[src/rtl/regfile_writeback_pkg.sv]
// Shared widths, defaults and the buffered write-back entry type for the
// register-file write-back path.
package regfile_writeback_pkg;

    localparam int unsigned REG_ADDR_W       = 5;
    localparam int unsigned DATA_W           = 32;
    localparam int unsigned DEF_FIFO_DEPTH   = 2;
    localparam int unsigned DEF_STARVE_LIMIT = 4;

    typedef struct packed {
        logic [REG_ADDR_W-1:0] wa;
        logic [DATA_W-1:0]     wd;
    } wb_entry_t;

    // Register 0 is hardwired to zero, so writes to it are discarded.
    function automatic logic is_x0(input logic [REG_ADDR_W-1:0] addr);
        return addr == '0;
    endfunction

endpackage

[src/rtl/regfile_writeback_fifo.sv]
// Count-based synchronous FIFO buffering long-latency write-back results.
// Pointers wrap naturally because DEPTH is a power of two.
module wb_fifo
    import regfile_writeback_pkg::*;
#(
    parameter int unsigned DEPTH = DEF_FIFO_DEPTH
) (
    input  logic      clk,
    input  logic      rst,
    input  logic      push,
    input  wb_entry_t push_data,
    input  logic      pop,
    output wb_entry_t head,
    output logic      full,
    output logic      empty
);

    localparam int unsigned PW = $clog2(DEPTH);
    localparam int unsigned CW = PW + 1;

    wb_entry_t         mem_q [DEPTH];
    wb_entry_t         mem_d [DEPTH];
    logic [PW-1:0]     wr_ptr_q, wr_ptr_d;
    logic [PW-1:0]     rd_ptr_q, rd_ptr_d;
    logic [CW-1:0]     count_q, count_d;
    logic              do_push;
    logic              do_pop;

    assign full    = (count_q == CW'(DEPTH));
    assign empty   = (count_q == '0);
    assign head    = mem_q[rd_ptr_q];
    assign do_push = push && !full;
    assign do_pop  = pop && !empty;

    always_comb begin
        mem_d    = mem_q;
        wr_ptr_d = wr_ptr_q;
        rd_ptr_d = rd_ptr_q;
        if (do_push) begin
            mem_d[wr_ptr_q] = push_data;
            wr_ptr_d        = wr_ptr_q + PW'(1);
        end
        if (do_pop) begin
            rd_ptr_d = rd_ptr_q + PW'(1);
        end
        count_d = count_q + CW'(do_push) - CW'(do_pop);
    end

    always_ff @(posedge clk) begin
        if (rst) begin
            wr_ptr_q <= '0;
            rd_ptr_q <= '0;
            count_q  <= '0;
        end else begin
            wr_ptr_q <= wr_ptr_d;
            rd_ptr_q <= rd_ptr_d;
            count_q  <= count_d;
        end
    end

    // Storage needs no reset: entries are only read while count_q says valid.
    always_ff @(posedge clk) begin
        mem_q <= mem_d;
    end

endmodule

[src/rtl/regfile_writeback.sv]
// Arbitrates single-cycle ALU results against buffered long-latency results
// onto the register file's single registered write port, and tracks pending regs.
module regfile_writeback
    import regfile_writeback_pkg::*;
#(
    parameter int unsigned FIFO_DEPTH   = DEF_FIFO_DEPTH,
    parameter int unsigned STARVE_LIMIT = DEF_STARVE_LIMIT
) (
    input  logic                  clk,
    input  logic                  rst,
    input  logic                  alu_valid,
    input  logic [REG_ADDR_W-1:0] alu_wa,
    input  logic [DATA_W-1:0]     alu_wd,
    output logic                  alu_stall,
    input  logic                  lu_valid,
    output logic                  lu_ready,
    input  logic [REG_ADDR_W-1:0] lu_wa,
    input  logic [DATA_W-1:0]     lu_wd,
    input  logic                  issue_valid,
    input  logic [REG_ADDR_W-1:0] issue_wa,
    output logic [31:0]           pending,
    output logic                  we,
    output logic [REG_ADDR_W-1:0] wa,
    output logic [DATA_W-1:0]     wd
);

    localparam int unsigned SW = $clog2(STARVE_LIMIT + 2);

    wb_entry_t             lu_entry;
    wb_entry_t             fifo_head;
    logic                  fifo_full;
    logic                  fifo_empty;
    logic                  lu_push;
    logic                  fifo_pop;
    logic                  alu_take;

    logic [SW-1:0]         starve_q, starve_d;
    logic [31:0]           pending_q, pending_d;
    logic                  we_q, we_d;
    logic [REG_ADDR_W-1:0] wa_q, wa_d;
    logic [DATA_W-1:0]     wd_q, wd_d;

    assign lu_entry.wa = lu_wa;
    assign lu_entry.wd = lu_wd;

    wb_fifo #(
        .DEPTH (FIFO_DEPTH)
    ) u_fifo (
        .clk       (clk),
        .rst       (rst),
        .push      (lu_push),
        .push_data (lu_entry),
        .pop       (fifo_pop),
        .head      (fifo_head),
        .full      (fifo_full),
        .empty     (fifo_empty)
    );

    // Readiness uses the current count only: a same-cycle pop never frees a slot early.
    always_comb begin
        lu_ready  = !rst && !fifo_full;
        alu_stall = !rst && !fifo_empty && (starve_q == SW'(STARVE_LIMIT));
        lu_push   = lu_valid && lu_ready;
        alu_take  = alu_valid && !alu_stall;
        fifo_pop  = !rst && !alu_take && !fifo_empty;
    end

    always_comb begin
        we_d = 1'b0;
        wa_d = wa_q;
        wd_d = wd_q;
        if (alu_take) begin
            we_d = !is_x0(alu_wa);
            wa_d = alu_wa;
            wd_d = alu_wd;
        end else if (fifo_pop) begin
            we_d = !is_x0(fifo_head.wa);
            wa_d = fifo_head.wa;
            wd_d = fifo_head.wd;
        end
    end

    always_comb begin
        starve_d = starve_q;
        if (fifo_pop || fifo_empty) begin
            starve_d = '0;
        end else if (alu_take) begin
            starve_d = starve_q + SW'(1);
        end
    end

    // Clear is applied before set so an issue to the retiring register wins.
    always_comb begin
        pending_d = pending_q;
        if (fifo_pop && !is_x0(fifo_head.wa)) begin
            pending_d[fifo_head.wa] = 1'b0;
        end
        if (issue_valid && !is_x0(issue_wa)) begin
            pending_d[issue_wa] = 1'b1;
        end
        pending_d[0] = 1'b0;
    end

    always_ff @(posedge clk) begin
        if (rst) begin
            starve_q  <= '0;
            pending_q <= '0;
            we_q      <= 1'b0;
            wa_q      <= '0;
            wd_q      <= '0;
        end else begin
            starve_q  <= starve_d;
            pending_q <= pending_d;
            we_q      <= we_d;
            wa_q      <= wa_d;
            wd_q      <= wd_d;
        end
    end

    assign pending = pending_q;
    assign we      = we_q;
    assign wa      = wa_q;
    assign wd      = wd_q;

endmodule

[config.mk]
export PLATFORM = asap7
export DESIGN_NAME = regfile_writeback
export DESIGN_NICKNAME = d
export VERILOG_FILES = /design/src/rtl/regfile_writeback_pkg.sv /design/src/rtl/regfile_writeback_fifo.sv /design/src/rtl/regfile_writeback.sv
export SDC_FILE = /design/constraint.sdc
export NUM_CORES = 1
export LEC_CHECK = 0
export BUFFER_PORTS_ARGS = -buffer_cell BUFx2_ASAP7_75t_R
export CORE_MARGIN = 1
export CORE_UTILIZATION = 45
export CORNER = TC
export DETAILED_ROUTE_END_ITERATION = 7
export GPL_TIMING_DRIVEN = 0
export PLACE_DENSITY = 0.69
export SYNTH_ARGS = -nofsm -noshare
export SYNTH_HDL_FRONTEND = slang
export SYNTH_SLANG_ARGS = --single-unit
[constraint.sdc]
# times in ps, capacitances in fF
create_clock -name clk -period 310 [get_ports clk]
set_input_delay 31 -clock clk [delete_from_list [all_inputs] [get_ports clk]]
set_output_delay 31 -clock clk [all_outputs]
set_load 1 [all_outputs]
# ---- Word level (Yosys, flattened, before mapping)
# Index checks and enable logic that the tools add are counted.
dict set report word_totals {
  ff_bits 151
  inputBits 84
}
dict set report classes {
  addsub 5
  order_cmp 7
  n_eq_ne 2
  mux 18
  bitwise 5
  reduce_logical 29
}
# op count
set op_table {}
lappend op_table {{$mux W37} 4}
lappend op_table {{$mux W32} 4}
lappend op_table {{$bwmux W74} 1}
lappend op_table {{$demux W37 S1} 1}
lappend op_table {{$and A32 B32 Y32} 1}
lappend op_table {{$not A32 Y32} 1}
lappend op_table {{$or A32 B32 Y32} 1}
lappend op_table {{$logic_not A5 Y1} 3}
lappend op_table {{$logic_and A1 B1 Y1} 14}
lappend op_table {{$lt A5 B6 Y1 const B} 2}
lappend op_table {{$demux W1 S5} 2}
lappend op_table {{$ge A5 B1 Y1 const B} 2}
lappend op_table {{$mux W5} 2}
lappend op_table {{$logic_not A1 Y1} 8}
lappend op_table {{$ge A2 B2 Y1 const B} 2}
lappend op_table {{$mux W1} 4}
lappend op_table {{$not A1 Y2} 2}
lappend op_table {{$add A3 B1 Y3 const B} 1}
lappend op_table {{$eq A3 B3 Y1 const B} 1}
lappend op_table {{$add A1 B1 Y1 const B} 2}
lappend op_table {{$add A2 B1 Y2} 1}
lappend op_table {{$eq A2 B2 Y1 const B} 1}
lappend op_table {{$logic_not A2 Y1} 1}
lappend op_table {{$lt A2 B1 Y1 const B} 1}
lappend op_table {{other kinds (4)} 4}

# ---- Depth between registers and ports, before layout
dict set report depth {
  depth_word 13
  depth_mapped 8
  mapped_depth_nobuf 5
}

# ---- By module
# Synthesis repeated with hierarchy kept, for this count alone.
dict set report hier_totals {
  cells_unflattened 847
  hier_area_um2 104.932
}
# mod n_inst cells_per_inst area_each_um2 seq_area_each_um2
set modules_own_cells {}
lappend modules_own_cells {regfile_writeback 1 459 53.990 20.995}
lappend modules_own_cells {wb_fifo 1 388 50.943 22.745}

# ---- Worst setup path after synthesis
# No wires, ideal clock.
dict set report synth_timing {
  kind {register -> register}
  start {reg u_fifo.count_q[0]}
  end {reg u_fifo.mem_q[50] (netlist bit)}
  arrival_time_ps 240.1
  required_time_ps 290.0
  setup_slack_ps 49.8
  path_stages_with_launch 8
  n_path_buf 2
  synth_period_minus_slack_ps 260.2
  path_cell_list {DFFHQNx1 > INVx1 > OA211x2 > AND2x2 > BUFx3 > BUFx3 > NOR2x1 > AO21x1}
}
dict set report synth_between {
  elab_chain_len 5
}
# element line
set synth_lines {}
lappend synth_lines {{start: declaration} regfile_writeback_fifo.sv:25} ;# logic [CW-1:0] count_q, count_d;
lappend synth_lines {{start signal: assignment} regfile_writeback_fifo.sv:57} ;# count_q <= count_d;
lappend synth_lines {{$eq A2 B2 Y1 (*)} regfile_writeback_fifo.sv:29} ;# assign full = (count_q == CW'(DEPTH));
lappend synth_lines {{$logic_not A1 Y1 (*)} {regfile_writeback_fifo.sv:32, regfile_writeback.sv:61}}
lappend synth_lines {{$logic_and A1 B1 Y1} regfile_writeback.sv:61} ;# lu_ready = !rst && !fifo_full;
lappend synth_lines {{$logic_and A1 B1 Y1} regfile_writeback.sv:63} ;# lu_push = lu_valid && lu_ready;
lappend synth_lines {{$logic_and A1 B1 Y1 (*)} regfile_writeback_fifo.sv:32} ;# assign do_push = push && !full;
lappend synth_lines {{end signal: assignment} regfile_writeback_fifo.sv:63} ;# mem_q <= mem_d;
lappend synth_lines {{end: declaration} regfile_writeback_fifo.sv:21} ;# wb_entry_t mem_q [DEPTH];
# Every way passes the cells marked *; elsewhere a longest branch is shown, timed or not.
# A chain may end at the register's enable or synchronous reset.

# ---- Worst setup path in the final report
dict set report layout_timing {
  start {reg u_fifo.count_q[1]}
  end {reg wd_q[19], in the netlist wd[19]}
}
dict set report layout_between {
  elab_chain_len 10
  elab_cells_between_ends 11
}
# element line
set layout_lines {}
lappend layout_lines {{$logic_not A2 Y1 (*)} regfile_writeback_fifo.sv:30} ;# assign empty = (count_q == '0);
lappend layout_lines {{$logic_not A1 Y1 (*)} {regfile_writeback.sv:62, regfile_writeback.sv:65}}
lappend layout_lines {{$logic_and A1 B1 Y1 (2 in a row)} regfile_writeback.sv:62} ;# alu_stall = !rst && !fifo_empty && (starve_q == SW'(STARVE_LIMIT));
lappend layout_lines {{$logic_not A1 Y1} regfile_writeback.sv:64} ;# alu_take = alu_valid && !alu_stall;
lappend layout_lines {{$logic_and A1 B1 Y1} regfile_writeback.sv:64}
lappend layout_lines {{$logic_not A1 Y1} regfile_writeback.sv:65} ;# fifo_pop = !rst && !alu_take && !fifo_empty;
lappend layout_lines {{$logic_and A1 B1 Y1 (2 in a row)} regfile_writeback.sv:65}
lappend layout_lines {{$reduce_bool A2 Y1 (no line)} --}
lappend layout_lines {{end signal: assignment} regfile_writeback.sv:116} ;# wd_q <= wd_d;
lappend layout_lines {{end: declaration} regfile_writeback.sv:41} ;# logic [DATA_W-1:0] wd_q, wd_d;
# Marks and branches as above.

==> impl.org <==
** Outcome
- Outcome :: complete, no violations

** Setup path
- The most critical setup path has its startpoint at u_fifo.count_q[1].
- Of all nets on the critical path, the largest fanout is 10.
- FF-to-FF End :: wd[19]
- Worst setup SP type :: register
- R2R cell count :: 6
- In this run the worst setup path terminates at wd[19].
- For the worst setup path, the data arrival time is 370 ps.
- In this run the register-to-register setup slack is 11 ps.
- STA classifies the critical path endpoint as a register.
- The worst register-to-register path begins at u_fifo.count_q[1].
- The critical path is of the register to register type.
- Data on the critical path is required at its endpoint by 380 ps.

** STA
- Hold timing on the final database bottoms out at a slack of 2.31 ps.
- Timing would allow up to 3340 MHz.
- Time the final worst path needs with I/O delays and setup :: 299 ps
- Max-slew violation count :: 0
- The clock arrives with 8.93 ps of skew.
- Max-Slew Margin vs Limit :: 79.1%
- Setup repair after global routing missed its margin :: false
- Period utilization :: 96.6%
- Setup violations remaining at the end of the flow were counted as 0.
- Transition time at the pin with the least slew margin :: 67.0 ps
- Summed over all failing endpoints, the final setup total negative slack is 0 ps.
- Final Hold Viols :: 0

** Power and ir drop
- Power spread over the standard cell area amounts to 14000 mW/mm².
- Share of total power in combinational logic :: 22.5%
- The clock network burns 35.3% of the power.
- Internal power :: 0.00137 W
- Peak supply drop :: 5100 µV
- The share of total power dissipated in sequential elements is 42.2%.
- Static leakage power :: 116 nW
- In this run the power spent charging and discharging nets is 0.000490 W.
- Fraction of power spent switching nets :: 26.3%

** Clock tree
- Post-cts gate resize count :: 0
- At the later pin of the worst-skew pair, clock insertion delay measures 87 ps.
- Clock Root Buffer :: BUFx4_ASAP7_75t_R
- CTS saw 150 sinks.
- Clock-pin slew was measured on the worst setup and hold paths at 16 ps.
- TritonCTS built the clock tree.
- Clock buffer count from CTS :: 17
- The H-tree generated during clock tree synthesis spans 4 levels.
- Max Root-Sink Buffers :: 2

** Synth
- Number of distinct library cells after synthesis :: 32
- The average instance in the mapped netlist occupies 0.126 µm².
- List of most frequent post-synthesis cells :: DFFHQNx1_ASAP7_75t_R, INVx1_ASAP7_75t_R, AO21x1_ASAP7_75t_R
- The most used flip-flop cell after synthesis is DFFHQNx1_ASAP7_75t_R.
- The largest total area in the synthesized netlist belongs to DFFHQNx1_ASAP7_75t_R.
- Ys Warns :: 1
- Ys async rst share :: 0%
- The synthesized design devotes to its leading area cell type 43.8% of total area.
- Flops & latches, synth :: 150
- Mapped Nets :: 880
- By area the synthesized netlist is led by DFFHQNx1_ASAP7_75t_R, AO21x1_ASAP7_75t_R, NOR2x1_ASAP7_75t_R, AOI21x1_ASAP7_75t_R, INVx1_ASAP7_75t_R.
- In the post-synthesis netlist, the cell with the most instances is DFFHQNx1_ASAP7_75t_R.
- Post-synth design cell area :: 100 µm²
- Number of standard cells after synthesis :: 796
- Sequential cells were found to cover 43.8% of the synthesized design area.

** Detailed routing
- For this run, design rule violations remaining after detail routing come to 0.
- For this run, the detailed router's first-pass iteration total came to 4.
- For this block, the routed nets add up to 2440 µm of wire.
- Post-detailed-route via-to-cell ratio :: 6.64
- Once detail routing completed, the nets flagged for antenna violations numbered 0.
- Detailed routing inserted a total of 8332 vias.
- Violation count after the first detailed-route iteration :: 140
- DR WL/cell :: 1.94 µm

** Place
- Port bufs :: 151
- HPWL Detailed :: 1750 µm
- The congestion estimate from routability-driven global placement came to 0.553.

** Run
- Number of maximum-capacitance violations :: 0

** Global route
- The first global-routing pass estimated 3780 µm of wire.
- Pin count of the biggest net entering global routing :: 17
- Summed over all layers, the global routing overflow is 0.
- For this run, the total global-route usage over all layers was measured as 10.3%.
- The via count of the first global-routing pass was 7787.

** Min path
- The path class of the tightest hold or removal check is primary input to register.

** Finish
- Net count of the finished layout :: 1218
- 0 antenna diodes ended up in the layout.
- Layout Area Growth over Synthesis :: 33.2%
- Cells with a size suffix above 1 make up 45.2% of the layout.
- Measured on the finished design, the core utilization comes to 61.5%.

** Die
- In this run the standard cell core region covers 217 µm².
- Starting utilization of the core area :: 46.2%
- The die covers 286 µm².
- Measured along the x axis, the die boundary spans 16.9 µm.
- Number of I/O pins :: 156
- In this run the core area contains 54 standard-cell rows.
- The die is 16.9 µm tall.
[power by group through the flow]
stage	clock network, W	registers, W	logic [W]
global placement	0	0.000803	0.000378
global route	0.000678	0.000791	0.000439
CTS	0.000660	0.000787	0.000410
finish	0.000657	0.000786	0.000418
floorplan	0	0.000798	0.000307
detailed placement	0	0.000804	0.000380
[placed cells by master (no fill, tap or decap), drive strengths merged]
master	n
AND2	33
AND3	18
AND4	15
AND5	1
AO21	108
AO22	1
AO31	1
AO32	26
AOI21	45
AOI211	4
AOI221	1
BUF	400
CKINVDC	1
DFFHQN	150
INV	113
NAND2	44
NOR2	75
OA21	37
OA211	34
OAI21	1
OR3	30
OR4	4
OR5	1
TIELO	1
XNOR2	1
XOR2	2
[critical path, stage by stage, from the launching register on]
cell                  delay [ps]
DFFHQNx1_ASAP7_75t_R          72
AO21x2_ASAP7_75t_R            51
NAND2x2_ASAP7_75t_R           33
AND2x2_ASAP7_75t_R            36
BUFx2_ASAP7_75t_R             34
OA211x2_ASAP7_75t_R           33
OA21x2_ASAP7_75t_R            21
[layer usage]
metal	track usage (%)	vias to the layer above	wire, µm
M7	0	-	0
M6	0	0	0
M5	3.02	0	81
M4	2.93	91	227
M3	20.6	496	1160
M2	23.7	4391	965
M1	-	3354	-
[registers in the layout, summed over array words and instances, names as in the netlist]
signal           count
wd                  32
u_fifo.wr_ptr_q      1
wa                   5
u_fifo.rd_ptr_q      1
we                   1
starve_q             3
u_fifo.mem_q        74
pending             31
u_fifo.count_q       2
[worst min-delay path by stage]
stage | start | to | slack (ps) | cells past startpoint
3_3_place_gp | rst | pending[31] | 48 | 2
6_report | lu_wa[2] | u_fifo.mem_q[71] | 2 | 4
3_5_place_dp | rst | pending[31] | 49 | 2
2_1_floorplan | alu_valid | starve_q[1] | 33 | 1
5_1_grt | alu_wd[11] | wd[11] | -0.3 | 4
4_1_cts | lu_wd[15] | u_fifo.mem_q[15] | 0.01 | 4
[layout make-up]
class                      instances  area (µm²)
multi-input combinational        482        47.3
clock inverter                     4       0.583
fill                            1171        83.4
tap                              108        3.15
buffer                            53        4.08
timing repair buffer             319        23.3
tie                                1      0.0437
sequential                       150        43.7
clock buffer                      28        6.15
inverter                         110        4.84
[cell families after synthesis]
group           share of synthesized area (%)
compound gates                           26.9
flops                                    43.8
other cells                            0.0438
xor+xnor                                0.481
simple gates                             19.9
buf+inv                                  8.93
[per-stage QoR]
step                total power, W  instances  setup slack, ps  cell area (µm²)
global placement           0.00118       1055             16.2              114
floorplan                  0.00110        796             49.8              100
finish                     0.00186       1255             10.6              133
detailed placement         0.00118       1055             14.8              114
global route               0.00191       1255             2.61              133
CTS                        0.00186       1226             13.4              131
[what timing repair did]
item / in CTS / in global routing
setup buffers: 0 / 2
endpoints found under the setup margin: 0 / 1
hold endpoints to repair: 145 / 45
hold buffers: 139 / 27
No activity file was read; power rests on OpenSTA's default activity.
